**config.mk**
```make
export PLATFORM = ihp-sg13g2
export DESIGN_NAME = alu_arbiter
export DESIGN_NICKNAME = d
export VERILOG_FILES = /design/src/rtl/alu_arbiter.sv
export SDC_FILE = /design/constraint.sdc
export NUM_CORES = 1
export LEC_CHECK = 0
export BUFFER_PORTS_ARGS = -buffer_cell sg13g2_buf_4
export CAP_MARGIN = 10
export CELL_PAD_IN_SITES_DETAIL_PLACEMENT = 1
export CELL_PAD_IN_SITES_GLOBAL_PLACEMENT = 1
export CORE_MARGIN = 24
export CORE_UTILIZATION = 27
export CTS_BUF_LIST = sg13g2_buf_4
export CTS_CLUSTER_DIAMETER = 60
export DETAILED_ROUTE_END_ITERATION = 8
export PLACE_DENSITY = 0.83
export SETUP_SLACK_MARGIN = 0.02
export SLEW_MARGIN = 40
export SYNTH_ARGS = -nofsm -noshare
export SYNTH_HDL_FRONTEND = slang
export SYNTH_SLANG_ARGS = --single-unit
```
**constraint.sdc**
```tcl
create_clock -name clk -period 0.9 [get_ports clk]
set_input_delay 0.09 -clock clk [delete_from_list [all_inputs] [get_ports clk]]
set_output_delay 0.09 -clock clk [all_outputs]
set_load 0.005 [all_outputs]
```
**src/rtl/alu_arbiter.sv**
```systemverilog
// alu_arbiter: round-robin sharing of one combinational ALU with optional per-requester lock
module alu_arbiter #(
  parameter int N_REQ        = 2,
  parameter int LOCK_TIMEOUT = 15
) (
  input  logic                 clk,
  input  logic                 rst_n,
  input  logic [N_REQ-1:0]     req_valid,
  output logic [N_REQ-1:0]     req_ready,
  input  logic [N_REQ-1:0]     req_lock,
  input  logic [3*N_REQ-1:0]   req_op,
  input  logic [N_REQ-1:0]     req_operand,
  input  logic [8*N_REQ-1:0]   req_r0,
  input  logic [8*N_REQ-1:0]   req_rx,
  input  logic [8*N_REQ-1:0]   req_imm,
  output logic [N_REQ-1:0]     rsp_valid,
  output logic [7:0]           rsp_data,
  output logic [2:0]           alu_operation,
  output logic                 alu_operand,
  output logic [7:0]           alu_r0,
  output logic [7:0]           alu_rx,
  output logic [7:0]           alu_imm,
  input  logic [7:0]           alu_result,
  output logic [1:0]           lock_owner,
  output logic                 locked
);
  typedef enum logic {IDLE, LOCKED} state_t;
  state_t           state_q, state_d;
  logic [1:0]       owner_q, owner_d, rr_q, rr_d, gi;
  logic [7:0]       cnt_q, cnt_d, rsp_data_q, rsp_data_d;
  logic [N_REQ-1:0] rsp_valid_q, rsp_valid_d, gnt;
  logic             any;
  logic [3:0]       v_p, l_p, o_p;
  logic [11:0]      op_p;
  logic [31:0]      r0_p, rx_p, imm_p;
  assign v_p   = 4'(req_valid);
  assign l_p   = 4'(req_lock);
  assign o_p   = 4'(req_operand);
  assign op_p  = 12'(req_op);
  assign r0_p  = 32'(req_r0);
  assign rx_p  = 32'(req_rx);
  assign imm_p = 32'(req_imm);
  // winner: the lock owner alone while locked, otherwise first valid requester after rr_q
  always_comb begin
    any = 1'b0;
    gi  = '0;
    if (state_q == LOCKED) begin
      any = v_p[owner_q];
      gi  = owner_q;
    end else begin
      for (int k = 1; k <= N_REQ; k++)
        if (!any && v_p[2'((int'(rr_q) + k) % N_REQ)]) begin
          any = 1'b1;
          gi  = 2'((int'(rr_q) + k) % N_REQ);
        end
    end
    gnt = any ? N_REQ'(1 << gi) : '0;
  end
  assign req_ready     = gnt;
  assign alu_operation = any ? op_p[3*gi +: 3] : 3'd0;
  assign alu_operand   = any ? o_p[gi] : 1'b0;
  assign alu_r0        = any ? r0_p[8*gi +: 8] : 8'd0;
  assign alu_rx        = any ? rx_p[8*gi +: 8] : 8'd0;
  assign alu_imm       = any ? imm_p[8*gi +: 8] : 8'd0;
  // capture the result of an accepted op and move the lock state machine
  always_comb begin
    state_d     = state_q;
    owner_d     = owner_q;
    rr_d        = rr_q;
    cnt_d       = cnt_q;
    rsp_data_d  = any ? alu_result : rsp_data_q;
    rsp_valid_d = gnt;
    if (any) rr_d = gi;
    if (state_q == IDLE) begin
      if (any && l_p[gi]) begin
        state_d = LOCKED;
        owner_d = gi;
        cnt_d   = '0;
      end
    end else if (any) begin
      cnt_d = '0;
      if (!l_p[gi]) state_d = IDLE;
    end else begin
      cnt_d = cnt_q + 8'd1;
      if (cnt_d == 8'(LOCK_TIMEOUT)) begin
        state_d = IDLE;
        cnt_d   = '0;
      end
    end
  end
  // state registers; rr_q starts on the last requester so requester 0 wins first
  always_ff @(posedge clk or negedge rst_n) begin
    if (!rst_n) begin
      state_q     <= IDLE;
      owner_q     <= '0;
      rr_q        <= 2'(N_REQ - 1);
      cnt_q       <= '0;
      rsp_data_q  <= '0;
      rsp_valid_q <= '0;
    end else begin
      state_q     <= state_d;
      owner_q     <= owner_d;
      rr_q        <= rr_d;
      cnt_q       <= cnt_d;
      rsp_data_q  <= rsp_data_d;
      rsp_valid_q <= rsp_valid_d;
    end
  end
  assign rsp_valid  = rsp_valid_q;
  assign rsp_data   = rsp_data_q;
  assign lock_owner = owner_q;
  assign locked     = state_q == LOCKED;
endmodule

```
**ihp-sg13g2_excerpts/config.mk**
```make
# Some lines of ihp-sg13g2/config.mk
# A value set with ?= is a default, which the design's own settings replace.
export DONT_USE_CELLS += \
sg13g2_lgcp_1 \
sg13g2_sighold \
sg13g2_slgcp_1 \
sg13g2_dfrbp_2
export CORE_MARGIN ?= 17.5
export PLACE_DENSITY ?= 0.65
export MIN_ROUTING_LAYER    ?= Metal2
export MAX_ROUTING_LAYER    ?= Metal5
```
**ihp-sg13g2_excerpts/tech.lef**
```lef
# Some lines of ihp-sg13g2/lef/sg13g2_tech.lef
LAYER Metal2
  TYPE ROUTING ;
  DIRECTION VERTICAL ;
  PITCH 0.48 ;
  WIDTH 0.20 ;
END Metal2
LAYER Metal3
  TYPE ROUTING ;
  DIRECTION HORIZONTAL ;
  PITCH 0.42 ;
  WIDTH 0.20 ;
END Metal3
LAYER Metal4
  TYPE ROUTING ;
  DIRECTION VERTICAL ;
  PITCH 0.48 ;
  WIDTH 0.20 ;
END Metal4
LAYER Metal5
  TYPE ROUTING ;
  DIRECTION HORIZONTAL ;
  PITCH 0.42 ;
  WIDTH 0.20 ;
END Metal5
# Some lines of ihp-sg13g2/lef/sg13g2_stdcell.lef
SITE CoreSite
  CLASS CORE ;
  SIZE 0.48 BY 3.78 ;
END CoreSite
```
**ihp-sg13g2_excerpts/setRC.tcl**
```tcl
# Some lines of ihp-sg13g2/setRC.tcl
# kohm/um and pF/um, for estimates until the routed wires are extracted.
set_layer_rc -layer Metal2 -resistance 2.53519E-03 -capacitance 1.69121E-04
set_layer_rc -layer Metal3 -resistance 1.54329E-03 -capacitance 1.82832E-04
set_layer_rc -layer Metal4 -resistance 6.31424E-04 -capacitance 1.66454E-04
set_layer_rc -layer Metal5 -resistance 6.84051E-04 -capacitance 8.57431E-05
set_wire_rc -signal -resistance 2.07259E-03 -capacitance 1.73072E-04
set_wire_rc -clock -resistance 2.48603E-03 -capacitance 1.44812E-04
```
**ihp-sg13g2_excerpts/cells.lib**
```liberty
/* Parts of the Liberty data used for synthesis and timing (excerpt, values as in the source).
   Cells: for some kinds of gate, the type with the most total area after synthesis (run 1). Some
   cells of the worst setup path after layout (run 1) are included. Delay tables are given for some
   arcs of that path. Further tables are examples, with their first few index points only.
   Everything else is left out. */
/* ihp-sg13g2/lib/sg13g2_stdcell_typ_1p20V_25C.lib */
library (sg13g2_stdcell_typ_1p20V_25C) {
  delay_model : table_lookup;
  capacitive_load_unit (1,pf);
  leakage_power_unit : "1pW";
  time_unit : "1ns";
  voltage_unit : "1V";
  nom_temperature : 25;
  nom_voltage : 1.2;
  operating_conditions (sg13g2_stdcell_typ_1p20V_25C) {
    process : 1;
    temperature : 25;
    voltage : 1.2;
  }
  lu_table_template (TIMING_DELAY_7x7ds1) {
    variable_1 : input_net_transition;
    variable_2 : total_output_net_capacitance;
  }
  power_lut_template (passive_POWER_7x1ds1) {
    variable_1 : input_transition_time;
  }
  cell (sg13g2_a22oi_1) {
    area : 10.8486;
    cell_leakage_power : 138.865;
    pin (Y) {
      direction : "output";
      function : "!((A1*A2)+(B1*B2))";
      max_capacitance : 0.3;
    }
    pin (A1) {
      direction : "input";
      capacitance : 0.00310361;
    }
    pin (A2) {
      direction : "input";
      capacitance : 0.00309569;
    }
    pin (B1) {
      direction : "input";
      capacitance : 0.00303787;
    }
    pin (B2) {
      direction : "input";
      capacitance : 0.00301539;
    }
  }
  cell (sg13g2_and3_2) {
    area : 12.7008;
    pin (X) {
      direction : "output";
      function : "(A*B*C)";
      max_capacitance : 0.6;
      timing () {
        related_pin : "C";
        timing_sense : positive_unate;
        timing_type : combinational;
        cell_rise (TIMING_DELAY_7x7ds1) {
          index_1 ("0.0186, 0.0966, 0.174, 0.3294, 0.6408, 1.263, 2.5074");
          index_2 ("0.001, 0.0468, 0.078, 0.1296, 0.216, 0.36, 0.6");
          values ( \
            "0.125011, 0.213921, 0.259106, 0.331764, 0.452431, 0.652379, 0.985949", \
            "0.155033, 0.24422, 0.289768, 0.362592, 0.483089, 0.683346, 1.01735", \
            "0.177916, 0.268346, 0.313975, 0.386821, 0.507461, 0.707623, 1.04194", \
            "0.214039, 0.307874, 0.353932, 0.426961, 0.547623, 0.747927, 1.08125", \
            "0.269278, 0.368721, 0.416187, 0.488563, 0.609242, 0.809538, 1.14272", \
            "0.345158, 0.458917, 0.507058, 0.581662, 0.701029, 0.901316, 1.23455", \
            "0.446099, 0.582405, 0.6359, 0.712721, 0.834024, 1.0353, 1.36764" \
          );
        }
      }
    }
    pin (A) {
      direction : "input";
      capacitance : 0.00255446;
    }
    pin (B) {
      direction : "input";
      capacitance : 0.00252396;
    }
    pin (C) {
      direction : "input";
      capacitance : 0.00252784;
    }
  }
  cell (sg13g2_buf_4) {
    area : 14.5152;
    pin (X) {
      direction : "output";
      function : "A";
      max_capacitance : 1.2;
      timing () {
        related_pin : "A";
        timing_sense : positive_unate;
        timing_type : combinational;
        cell_rise (TIMING_DELAY_7x7ds1) {
          index_1 ("0.0186, 0.0966, 0.174, 0.3294, 0.6408, 1.263, 2.5074");
          index_2 ("0.001, 0.0936, 0.156, 0.2592, 0.432, 0.72, 1.2");
          values ( \
            "0.0708627, 0.146472, 0.190494, 0.262318, 0.382614, 0.582578, 0.915767", \
            "0.112562, 0.189354, 0.233147, 0.305124, 0.425221, 0.625319, 0.958699", \
            "0.142069, 0.221334, 0.264958, 0.336668, 0.456993, 0.657009, 0.989728", \
            "0.186016, 0.270647, 0.313167, 0.384914, 0.504516, 0.704125, 1.03711", \
            "0.250398, 0.343617, 0.387176, 0.458528, 0.576566, 0.774763, 1.10751", \
            "0.343592, 0.452729, 0.497676, 0.567669, 0.685707, 0.882699, 1.21466", \
            "0.476174, 0.609273, 0.659483, 0.731131, 0.84833, 1.04444, 1.3752" \
          );
        }
      }
    }
    pin (A) {
      direction : "input";
      capacitance : 0.00370215;
    }
  }
  cell (sg13g2_dfrbpq_1) {
    area : 48.9888;
    cell_leakage_power : 510.516;
    pin (Q) {
      direction : "output";
      function : "IQ";
      max_capacitance : 0.3;
    }
    pin (CLK) {
      direction : "input";
      capacitance : 0.00276968;
      internal_power () {
        rise_power (passive_POWER_7x1ds1) {
          index_1 ("0.0186, 0.0966");
          values ( \
            "0.0110468, 0.0106605" \
          );
        }
      }
    }
    pin (D) {
      direction : "input";
      capacitance : 0.00141962;
    }
    pin (RESET_B) {
      direction : "input";
      capacitance : 0.00508666;
    }
    ff (IQ,IQN) {
      clear : "RESET_B'";
      clocked_on : "CLK";
      next_state : "D";
    }
  }
  cell (sg13g2_inv_1) {
    area : 5.4432;
    cell_leakage_power : 63.0032;
    pin (Y) {
      direction : "output";
      function : "!(A)";
      max_capacitance : 0.3;
    }
    pin (A) {
      direction : "input";
      capacitance : 0.00286745;
    }
  }
  cell (sg13g2_mux2_1) {
    area : 18.144;
    cell_leakage_power : 246.339;
    pin (X) {
      direction : "output";
      function : "(!S*A0)+(S*A1)";
      max_capacitance : 0.3;
    }
    pin (A0) {
      direction : "input";
      capacitance : 0.00278055;
    }
    pin (A1) {
      direction : "input";
      capacitance : 0.00288461;
    }
    pin (S) {
      direction : "input";
      capacitance : 0.00505031;
    }
  }
  cell (sg13g2_o21ai_1) {
    area : 9.072;
    cell_leakage_power : 126.64;
    pin (Y) {
      direction : "output";
      function : "!((A1+A2)*B1)";
      max_capacitance : 0.3;
    }
    pin (A1) {
      direction : "input";
      capacitance : 0.00337155;
    }
    pin (A2) {
      direction : "input";
      capacitance : 0.0033406;
    }
    pin (B1) {
      direction : "input";
      capacitance : 0.00320963;
    }
  }
}
```
# Yosys cells after proc, flatten, opt, wreduce, memory -nomap -nowiden
# Cells that the tools add are included.
[word_totals]
output_inout_bits = 43
mem_bits_rw = 0
memories = 0
input_bits = 70
latch_bits = 0
rom_bits = 0
register_bits = 22
wordCells = 62
[op_classes]
mux = 34
addsub = 3
eq_ne = 1
shifts = 5
reduce_logical = 5
mul = 1
div_mod_pow = 0
bitwise = 3
magnitude_cmp = 4
[op_table]
columns = ["op", "n"]
rows = [
  ["32-bit by 6-bit indexed part select with 8-bit output", 3],
  ["8-bit two-way mux", 7],
  ["1-bit two-way mux", 17],
  ["12-bit by 5-bit indexed part select with 3-bit output", 1],
  ["1-bit binary-select mux with 2-bit select", 5],
  ["8-bit by 1-bit adder with 8-bit output, second input constant", 1],
  ["8-bit by 4-bit equality test with 1-bit output, second input constant", 1],
  ["2-bit by 4-bit < comparator with 1-bit output, second input constant", 2],
  ["2-bit two-way mux", 4],
  ["2-bit by 3-bit < comparator with 1-bit output, second input constant", 2],
  ["2-bit by 2-bit multiplier with 4-bit output, first input constant", 1],
  ["3-bit two-way mux", 1],
  ["1-bit adder, second input constant", 2],
  ["1-bit bitwise AND, first input constant", 2],
  ["1-bit logical AND", 2],
  ["2-bit AND reduction", 1],
  ["2-bit nonzero test", 1],
  ["1-bit by 2-bit << shifter with 2-bit output, first input constant", 1],
  ["1-bit logical NOT", 1],
  ["1-bit NOT", 1],
]

# Depth between registers and ports, before layout
# Gate-level depths: netlist (run 1).
[depth]
ltp_word = 16
mapped_depth = 6
mapped_depth_nobuf = 5

# Least setup slack after synthesis (run 1)
# Ideal clock, no wire load.
[synth_timing]
path_kind = "register to register"
from = "register owner_q[0] (netlist: lock_owner[0])"
to = "register cnt_q[1]"
synth_period_minus_slack_ns = 0.966
t_arrival_ns = 0.849
path_stages_with_launch = 6
n_path_buf = 0
required_time_ns = 0.783
setup_time_ns = 0.117
slack_ns = -0.066
cell_sequence = "dfrbpq_1 -> mux2_1 -> a21oi_2 -> o21ai_1 -> nor2_2 -> a21o_1"
[synth_between]
elab_chain_cells = 5
elab_cells_between_ends = 10
classes_between = "mux: 8; reduce/logical: 2"
[synth_rtl]
columns = ["item", "line_no", "rtl"]
rows = [
  ["from (decl)", "29", "logic [1:0] owner_q, owner_d, rr_q, rr_d, gi;"],
  ["from (signal assigned)", "102", "owner_q <= owner_d;"],
  ["1-bit binary-select mux with 2-bit select / 2-bit two-way mux (equally long branches)", "48, 47", ""],
  ["1-bit two-way mux (not written as such) / 1-bit binary-select mux with 2-bit select (equally long branches)", "48, 75", ""],
  ["1-bit two-way mux, on equally long branches", "47, 75", ""],
  ["8-bit two-way mux / 1-bit logical AND (equally long branches)", "80, 75", ""],
  ["8-bit two-way mux / 2-bit nonzero test (equally long branches)", "-", ""],
  ["to (signal assigned)", "104", "cnt_q <= cnt_d;"],
  ["to (decl)", "30", "logic [7:0] cnt_q, cnt_d, rsp_data_q, rsp_data_d;"],
]
# Several ways; a longest one is shown, not always the timed one. The select of a mux whose other input is x is not followed.
# A chain may end at the register's enable or synchronous reset.

# Worst setup path after layout (run 1)
[layout_timing]
from = "register owner_q[0] (netlist: lock_owner[0])"
to = "output port alu_rx[5]"
[layout_between]
elab_chain_cells = 4
elab_cells_between_ends = 6
classes_between = "shift: 1; mux: 5"
[layout_rtl]
columns = ["item", "line_no", "rtl"]
rows = [
  ["branches (longest 3 deep; another with 32-bit by 6-bit indexed part select with 8-bit output)", "-", ""],
  ["8-bit two-way mux (*)", "63", "assign alu_rx = any ? rx_p[8*gi +: 8] : 8'd0;"],
  ["to (decl)", "21", "output logic [7:0] alu_rx,"],
]
# Every way passes the cells marked *. The select of a mux whose other input is x is not followed.

# The excerpt's cells in the synthesized netlist (run 1)
[synth_cells_by_type]
columns = ["cell", "n", "total_area_um2"]
rows = [
  ["dfrbpq_1", 22, 1077.8],
  ["a22oi_1", 31, 336.3],
  ["inv_1", 34, 185.1],
  ["mux2_1", 10, 181.4],
  ["o21ai_1", 7, 63.5],
  ["other types (17)", 60, 567.9],
  ["all cells", 164, 2412.0],
]

# Slew, load and delay along the final worst setup path (run 1)
# With extracted wires. A load is pins plus wire; the timer also models wire resistance, so a delay can differ from the table's value at that load.
[layout_launch]
path_kind = "register to output"
launch_clock_arrival_ns = 0.1966
[layout_path_arcs]
columns = ["cell", "pins", "edge_in_out", "input_wire_delay_ns", "input_transition_ns", "output_load_pF", "cell_delay_ns"]
rows = [
  ["dfrbpq_2", "CLK->Q", "rise->fall", 0.0000, 0.0459, 0.0137, 0.1971],
  ["o21ai_1", "A1->Y", "fall->rise", 0.0002, 0.0341, 0.0082, 0.1234],
  ["and3_2", "C->X", "rise->rise", 0.0001, 0.1145, 0.0458, 0.2475],
  ["buf_8", "A->X", "rise->rise", 0.0005, 0.1186, 0.0464, 0.1184],
  ["a22oi_1", "A1->Y", "rise->fall", 0.0004, 0.0390, 0.0081, 0.0837],
  ["inv_1", "A->Y", "fall->rise", 0.0001, 0.0723, 0.0043, 0.0458],
  ["buf_4", "A->X", "rise->rise", 0.0000, 0.0355, 0.0130, 0.0897],
]
[layout_capture]
t_arrival_ns = 1.1036
required_time_ns = 0.8100
slack_ns = -0.2936

==> impl_metrics.py, run 1 <==
metrics = {
    "route": {
        "initialDrtViolationCount": 82,
        "vias_per_cell": 5.01,
        "drtAntennaViolNets": 0,
        "avgRoutedWirePerCell_um": 29.6,
        "vias": 1667,
        "drtPass1Iterations": 4,
        "remaining_drc_errors": 0,
        "finalWirelength_mm": 9.85,
    },
    "critical_path": {
        "crit_path_end_kind": "primary output",
        "crit_required_ns": 0.81,
        "crit_fanout": 8,
        "worstSetupStartpointType": "flop",
        "reg2reg_slack_ns": -0.25,
        "cp.arrival_ns": 1.10,
        "crit_type": "reg -> out",
    },
    "floorplan": {
        "die_h_um": 143,
        "core_um2": 8530,
        "initial_core_util_pct": 28.3,
        "ios": 113,
        "die_w_um": 143,
        "num_tap_cells": 0,
        "die_area_um2": 20300,
        "rows": 24,
    },
    "synthesis": {
        "avgSynthCellArea_um2": 14.7,
        "syn_area_um2": 2410,
        "ys_seq_area_share_pct": 44.7,
        "synth_mux_area_share_pct": 7.52,
        "synth_comb_area_leader": "compound AO/OA/AOI/OAI gates",
        "ys_types": 22,
        "synth-xor-area-share_pct": 0,
        "synth_cells": 164,
        "synth-seq-cells": 22,
        "synth_top_flop_cell": "dfrbpq_1",
        "yosys.area.top_type": "dfrbpq_1",
        "synth_compound_area_share_pct": 22.4,
        "synth-simple-area-share_pct": 15.0,
        "synth_common_cells": "inv_1 (34), a22oi_1 (31), dfrbpq_1 (22)",
        "yosys_warnings": 1,
        "yosys.area.top_type_share_pct": 44.7,
        "synth.top_cells.by_area": "dfrbpq_1 (45%), a22oi_1 (14%), inv_1 (7.7%)",
        "synth_nets": 234,
        "yosysMostFrequentCell": "inv_1",
    },
    "finish": {
        "layout-drive-gt1-share_pct": 47.1,
        "insertedDiodeCount": 0,
        "nNetsFinal": 403,
        "regArea_um2": 1090,
        "fin_util_pct": 56.1,
        "area_growth_pct": 98.3,
        "stdcell_area_um2": 4780,
        "nFillCells": 608,
        "multi_input_area_um2": 1120,
    },
    "worst_hold_path": {
        "hold_path_class": "in -> reg",
    },
    "clock_tree": {
        "cts_made_buffers": 5,
        "cts-hold-fix-buffers": 0,
        "cts_tree": "done",
        "htreeDepth": 2,
        "cts_root_buf": "buf_4",
        "clkSinkCount": 22,
        "clkTransAtPathRegs_ns": 0.05,
        "clock_latency_ns": 0.20,
        "cts_max_path_buffers": 2,
    },
    "status": {
        "outcome": "finished, violations left",
        "violations": "setup timing",
    },
    "power_and_ir_drop": {
        "pwr-share-clk_pct": 8.5,
        "combPwrFrac_pct": 56.6,
        "p_per_area_nw_per_um2": 1080,
        "ir_drop_mv": 11.8,
        "p_sw_share_pct": 28.3,
        "leakagePower_nw": 245,
        "p_seq_share_pct": 34.9,
        "power_mw": 5.15,
        "p_sw_mw": 1.46,
        "p_int_mw": 3.69,
    },
    "placed_design": {
        "place_ws_ns": -0.118,
        "place_congestion": 0.618,
        "placed_cell_area_um2": 4370,
        "port_buffers": 112,
        "dp_hpwl_mm": 8.36,
    },
    "sta": {
        "period_minus_slack_ns": 1.19,
        "fin_crit_sh_pct": 133,
        "setup_viol": 50,
        "timing.fmax_ghz": 0.838,
        "rsz0062_at_grt": "yes",
        "relSlewSlack_pct": 93.1,
        "fanout_violations": 0,
        "final_hold_viol_count": 0,
        "worst_slew_pin_slew_ns": 0.174,
        "slew_viol_final": 0,
        "holdWs_ns": 0.0860,
        "fin_worst_skew_ns": 0.00552,
        "fin_ws_ns": -0.294,
    },
    "global_route": {
        "grt-ovfl-total": 0,
        "grt_pass1_vias": 1855,
        "track_usage_pct": 6.61,
        "antenna_found_initial": 0,
        "grt_first_pass_wirelength_mm": 14.1,
        "grt_max_degree": 9,
    },
    "job": {
        "drv_cap": 0,
    },
}
-- layout make-up --
class                           count  area share, %
Inverter                           34           3.98
Sequential cell                    22           22.8
Clock buffer                        5           1.52
Timing Repair Buffer              170           48.0
Clock inverter                      2          0.228
Multi-Input combinational cell    100           23.5
-- worst paths after layout --
path	start	cells after the start	end
max	lock_owner[0]$_DFFE_PN0P_	6	alu_rx[5]
min	alu_result[6]	2	rsp_data[6]$_DFFE_PN0P_
max reg2reg	rr_q[0]$_DFFE_PN1P_	7	cnt_q[0]$_DFFE_PN0P_
min reg2reg	rsp_data[0]$_DFFE_PN0P_	1	rsp_data[0]$_DFFE_PN0P_
max in group asynchronous	rst_n	2	rsp_data[0]$_DFFE_PN0P_
min in group asynchronous	rst_n	1	lock_owner[1]$_DFFE_PN0P_
-- state kept, by name, summed over array words and instances (netlist names) --
| register | count |
|---|---|
| cnt_q | 8 |
| rsp_valid | 2 |
| lock_owner | 2 |
| rr_q | 1 |
| locked | 1 |
| rsp_data | 8 |
-- worst max-delay path, stage by stage (launching register included) --
cell	delay [ns]
dfrbpq_2	0.20
o21ai_1	0.12
and3_2	0.25
buf_8	0.12
a22oi_1	0.08
inv_1	0.05
buf_4	0.09
-- kinds of logic after synthesis --
| family | count (synthesis) |
|---|---|
| AO/OA/AOI/OAI | 51 |
| buffers and inverters | 42 |
| multiplexers | 10 |
| AND/OR/NAND/NOR | 39 |
| flip-flops | 22 |
-- metal layers --
metal,vias up,wire (um),global-route usage [%]
Metal4,0,46,0
Metal5,-,0,0
Metal2,737,4960,15.4
Metal3,10,4840,11.5
Metal1,920,-,-
-- metrics by stage --
step / setup TNS (ns) / std cells
2_1_floorplan: -0.107 / 164
3_3_place_gp: -1.88 / 311
3_5_place_dp: -3.17 / 311
4_1_cts: -9.84 / 328
5_1_grt: -14.12 / 333
6_report: -11.15 / 333
-- power groups by stage --
stage / registers, mW / logic, mW / clock network, mW
global route: 1.82 / 3.15 / 0.487
CTS: 1.80 / 2.74 / 0.442
detailed placement: 1.82 / 2.42 / 0
finish: 1.80 / 2.92 / 0.436
global placement: 1.81 / 2.36 / 0
floorplan: 1.81 / 0.860 / 0
-- cells in the final DEF (no fill, tap or decap), drive strengths merged, types with 2 or more instances in the layout --
| cell | synthesis | layout |
|---|---|---|
| dfrbpq | 22 | 22 |
| buf | 8 | 175 |
| inv | 34 | 36 |
| nand4 | 2 | 2 |
| nand3b | 3 | 3 |
| a22oi | 31 | 31 |
| a21o | 5 | 5 |
| nand2b | 4 | 4 |
| nor2 | 6 | 6 |
| a21oi | 8 | 8 |
| and3 | 3 | 3 |
| nand2 | 8 | 8 |
| and2 | 3 | 3 |
| mux2 | 10 | 10 |
| o21ai | 7 | 7 |
| or2 | 2 | 2 |
| nand3 | 5 | 5 |
| nor2b | 2 | 2 |
-- repair_timing --
action                                  4_1_cts  5_1_grt
setup buffers                                11        5
endpoints found under the hold margin         0        0
gates resized for setup                      22       11
endpoints found under the setup margin       50       51
pin swaps                                    34       29
gates cloned                                  0        0
(Power assumes the default switching activity.)
==> run 2, diff against run 1 <==
==> constraint.sdc (replaced) <==
create_clock -name clk -period 1 [get_ports clk]
set_input_delay 0.1 -clock clk [delete_from_list [all_inputs] [get_ports clk]]
set_output_delay 0.1 -clock clk [all_outputs]
set_load 0.005 [all_outputs]
==> impl_metrics.py, run 2 (synthesis gave the netlist of run 1 again) <==
metrics = {
    "status": {
        "outcome": "finished, violations left",
        "violations": "setup timing",
    },
    "clock_tree": {
        "cts_max_path_buffers": 2,
        "cts_made_buffers": 5,
        "clock_latency_ns": 0.20,
        "cts_root_buf": "buf_4",
        "clkSinkCount": 22,
        "clkTransAtPathRegs_ns": 0.05,
        "htreeDepth": 2,
        "cts_tree": "done",
    },
    "sta": {
        "timing.fmax_ghz": 0.798,
        "fin_ws_ns": -0.252,
        "rsz0062_at_grt": "yes",
        "tns_ns": -8.73,
        "fin_crit_sh_pct": 125,
        "period_minus_slack_ns": 1.25,
        "fin_worst_skew_ns": 0.00673,
        "fanout_violations": 0,
        "final_hold_viol_count": 0,
        "relSlewSlack_pct": 89.2,
        "setup_viol": 50,
        "worst_slew_pin_slew_ns": 0.270,
        "holdWs_ns": 0.0932,
        "slew_viol_final": 0,
    },
    "floorplan": {
        "core_um2": 8530,
        "die_area_um2": 20300,
        "initial_core_util_pct": 28.3,
        "die_h_um": 143,
        "num_tap_cells": 0,
        "rows": 24,
        "ios": 113,
        "die_w_um": 143,
    },
    "global_route": {
        "antenna_found_initial": 0,
        "grt_pass1_vias": 1931,
        "track_usage_pct": 6.79,
        "grt_max_degree": 9,
        "grt_first_pass_wirelength_mm": 14.5,
        "grt-ovfl-total": 0,
    },
    "placed_design": {
        "port_buffers": 112,
        "placedCellCount": 306,
        "place_congestion": 0.624,
        "dp_hpwl_mm": 8.40,
    },
    "finish": {
        "fin_cells": 330,
        "final_cell_mix": "buf_4 (117), inv_1 (34), a22oi_1 (31)",
        "nNetsFinal": 400,
        "final_common_cell": "buf_4",
        "multi_input_area_um2": 1100,
        "nFillCells": 597,
        "layout-drive-gt1-share_pct": 47.0,
        "area_growth_pct": 97.4,
        "insertedDiodeCount": 0,
        "regArea_um2": 1090,
    },
    "route": {
        "drtAntennaViolNets": 0,
        "finalWirelength_mm": 10.4,
        "remaining_drc_errors": 0,
        "vias_per_cell": 5.26,
        "initialDrtViolationCount": 125,
        "drtPass1Iterations": 4,
        "vias": 1735,
        "avgRoutedWirePerCell_um": 31.5,
    },
    "critical_path": {
        "rr_startpoint": "locked$_DFF_PN0_",
        "worst_r2r_endpoint": "cnt_q[0]$_DFFE_PN0P_",
        "crit_required_ns": 0.90,
        "crit_path_end_kind": "primary output",
        "worstSetupStartpointType": "flop",
        "cp.arrival_ns": 1.15,
        "worstSetupStartpoint": "rr_q[0]$_DFFE_PN1P_",
        "reg2reg_slack_ns": -0.24,
        "crit_type": "reg -> out",
        "crit_fanout": 8,
        "rr_worst_depth": 8,
    },
    "worst_hold_path": {
        "holdCritStartpoint": "alu_result[3]",
        "worstHoldEndpoint": "rsp_data[3]$_DFFE_PN0P_",
        "worstHoldPathCells": 2,
        "hold_path_class": "in -> reg",
    },
    "power_and_ir_drop": {
        "ir_drop_mv": 7.84,
        "p_per_area_nw_per_um2": 996,
        "leakagePower_nw": 247,
    },
    "job": {
        "drv_cap": 0,
    },
}
==> run 2: cell types whose count changed in the layout (fill, tap and decap cells not counted), moves of 2 or more <==
| cell | before | now |
|---|---|---|
| buf_1 | 38 | 30 |
| dfrbpq_1 | 14 | 18 |
| buf_2 | 6 | 12 |
| inv_2 | 0 | 2 |
| dfrbpq_2 | 8 | 4 |
| buf_16 | 0 | 2 |
| buf_8 | 15 | 11 |
| nor2_1 | 3 | 5 |
| nor2_2 | 3 | 1 |
==> run 2: worst max path at each step <==
stage / end / slack, ns / cells after the start
finish: alu_imm[0] / -0.25 / 8
floorplan: cnt_q[1]$_DFFE_PN0P_ / 0.03 / 5
global route: alu_imm[0] / -0.36 / 8
CTS: alu_rx[0] / -0.19 / 7
detailed placement: cnt_q[2]$_DFFE_PN0P_ / -0.05 / 6
global placement: cnt_q[7]$_DFFE_PN0P_ / -0.04 / 6
==> run 2: critical path, stage by stage (launching register included) <==
cell	delay (ns)
dfrbpq_2	0.20
nand2b_1	0.10
a22oi_1	0.16
inv_2	0.08
buf_2	0.10
buf_8	0.08
a22oi_1	0.09
inv_1	0.06
buf_4	0.08
==> run 2: area by class of cell <==
type / instances / share of cell area, %
Clock inverter: 2 / 0.228
Inverter: 34 / 3.96
Timing Repair Buffer: 167 / 48.3
Multi-Input combinational cell: 100 / 23.2
Sequential cell: 22 / 22.8
Clock buffer: 5 / 1.52
==> run 2: through the flow <==
stage          setup slack, ns  area, um2  utilization, %  power, mW
6_report                -0.252       4760            55.8       4.75
3_5_place_dp           -0.0471       4330            50.7       3.83
4_1_cts                 -0.189       4720            55.3       4.61
5_1_grt                 -0.362       4760            55.8       5.02
2_1_floorplan           0.0339       2410               -       2.38
3_3_place_gp           -0.0354       4330            50.7       3.77
==> run 2: where the power goes <==
group	internal (mW)	switching, mW
sequential	1.52	0.112
combinational	1.67	1.05
clock	0.191	0.210
total	3.38	1.37
==> run 2: what timing repair did <==
item	in CTS	in global routing
hold buffers	0	0
resized for setup	28	9
pin swaps	27	23
setup buffers	38	5
endpoints found under the setup margin	46	50
==> run 2: per-layer routing <==
layer / vias up / GRT usage (%) / share of wire [%] / wire length, um
Metal1: 922 / - / - / -
Metal3: 16 / 11.3 / 47 / 4920
Metal4: 0 / 0 / 1.0 / 104
Metal2: 797 / 16.5 / 52 / 5360
Metal5: - / 0 / 0 / 0
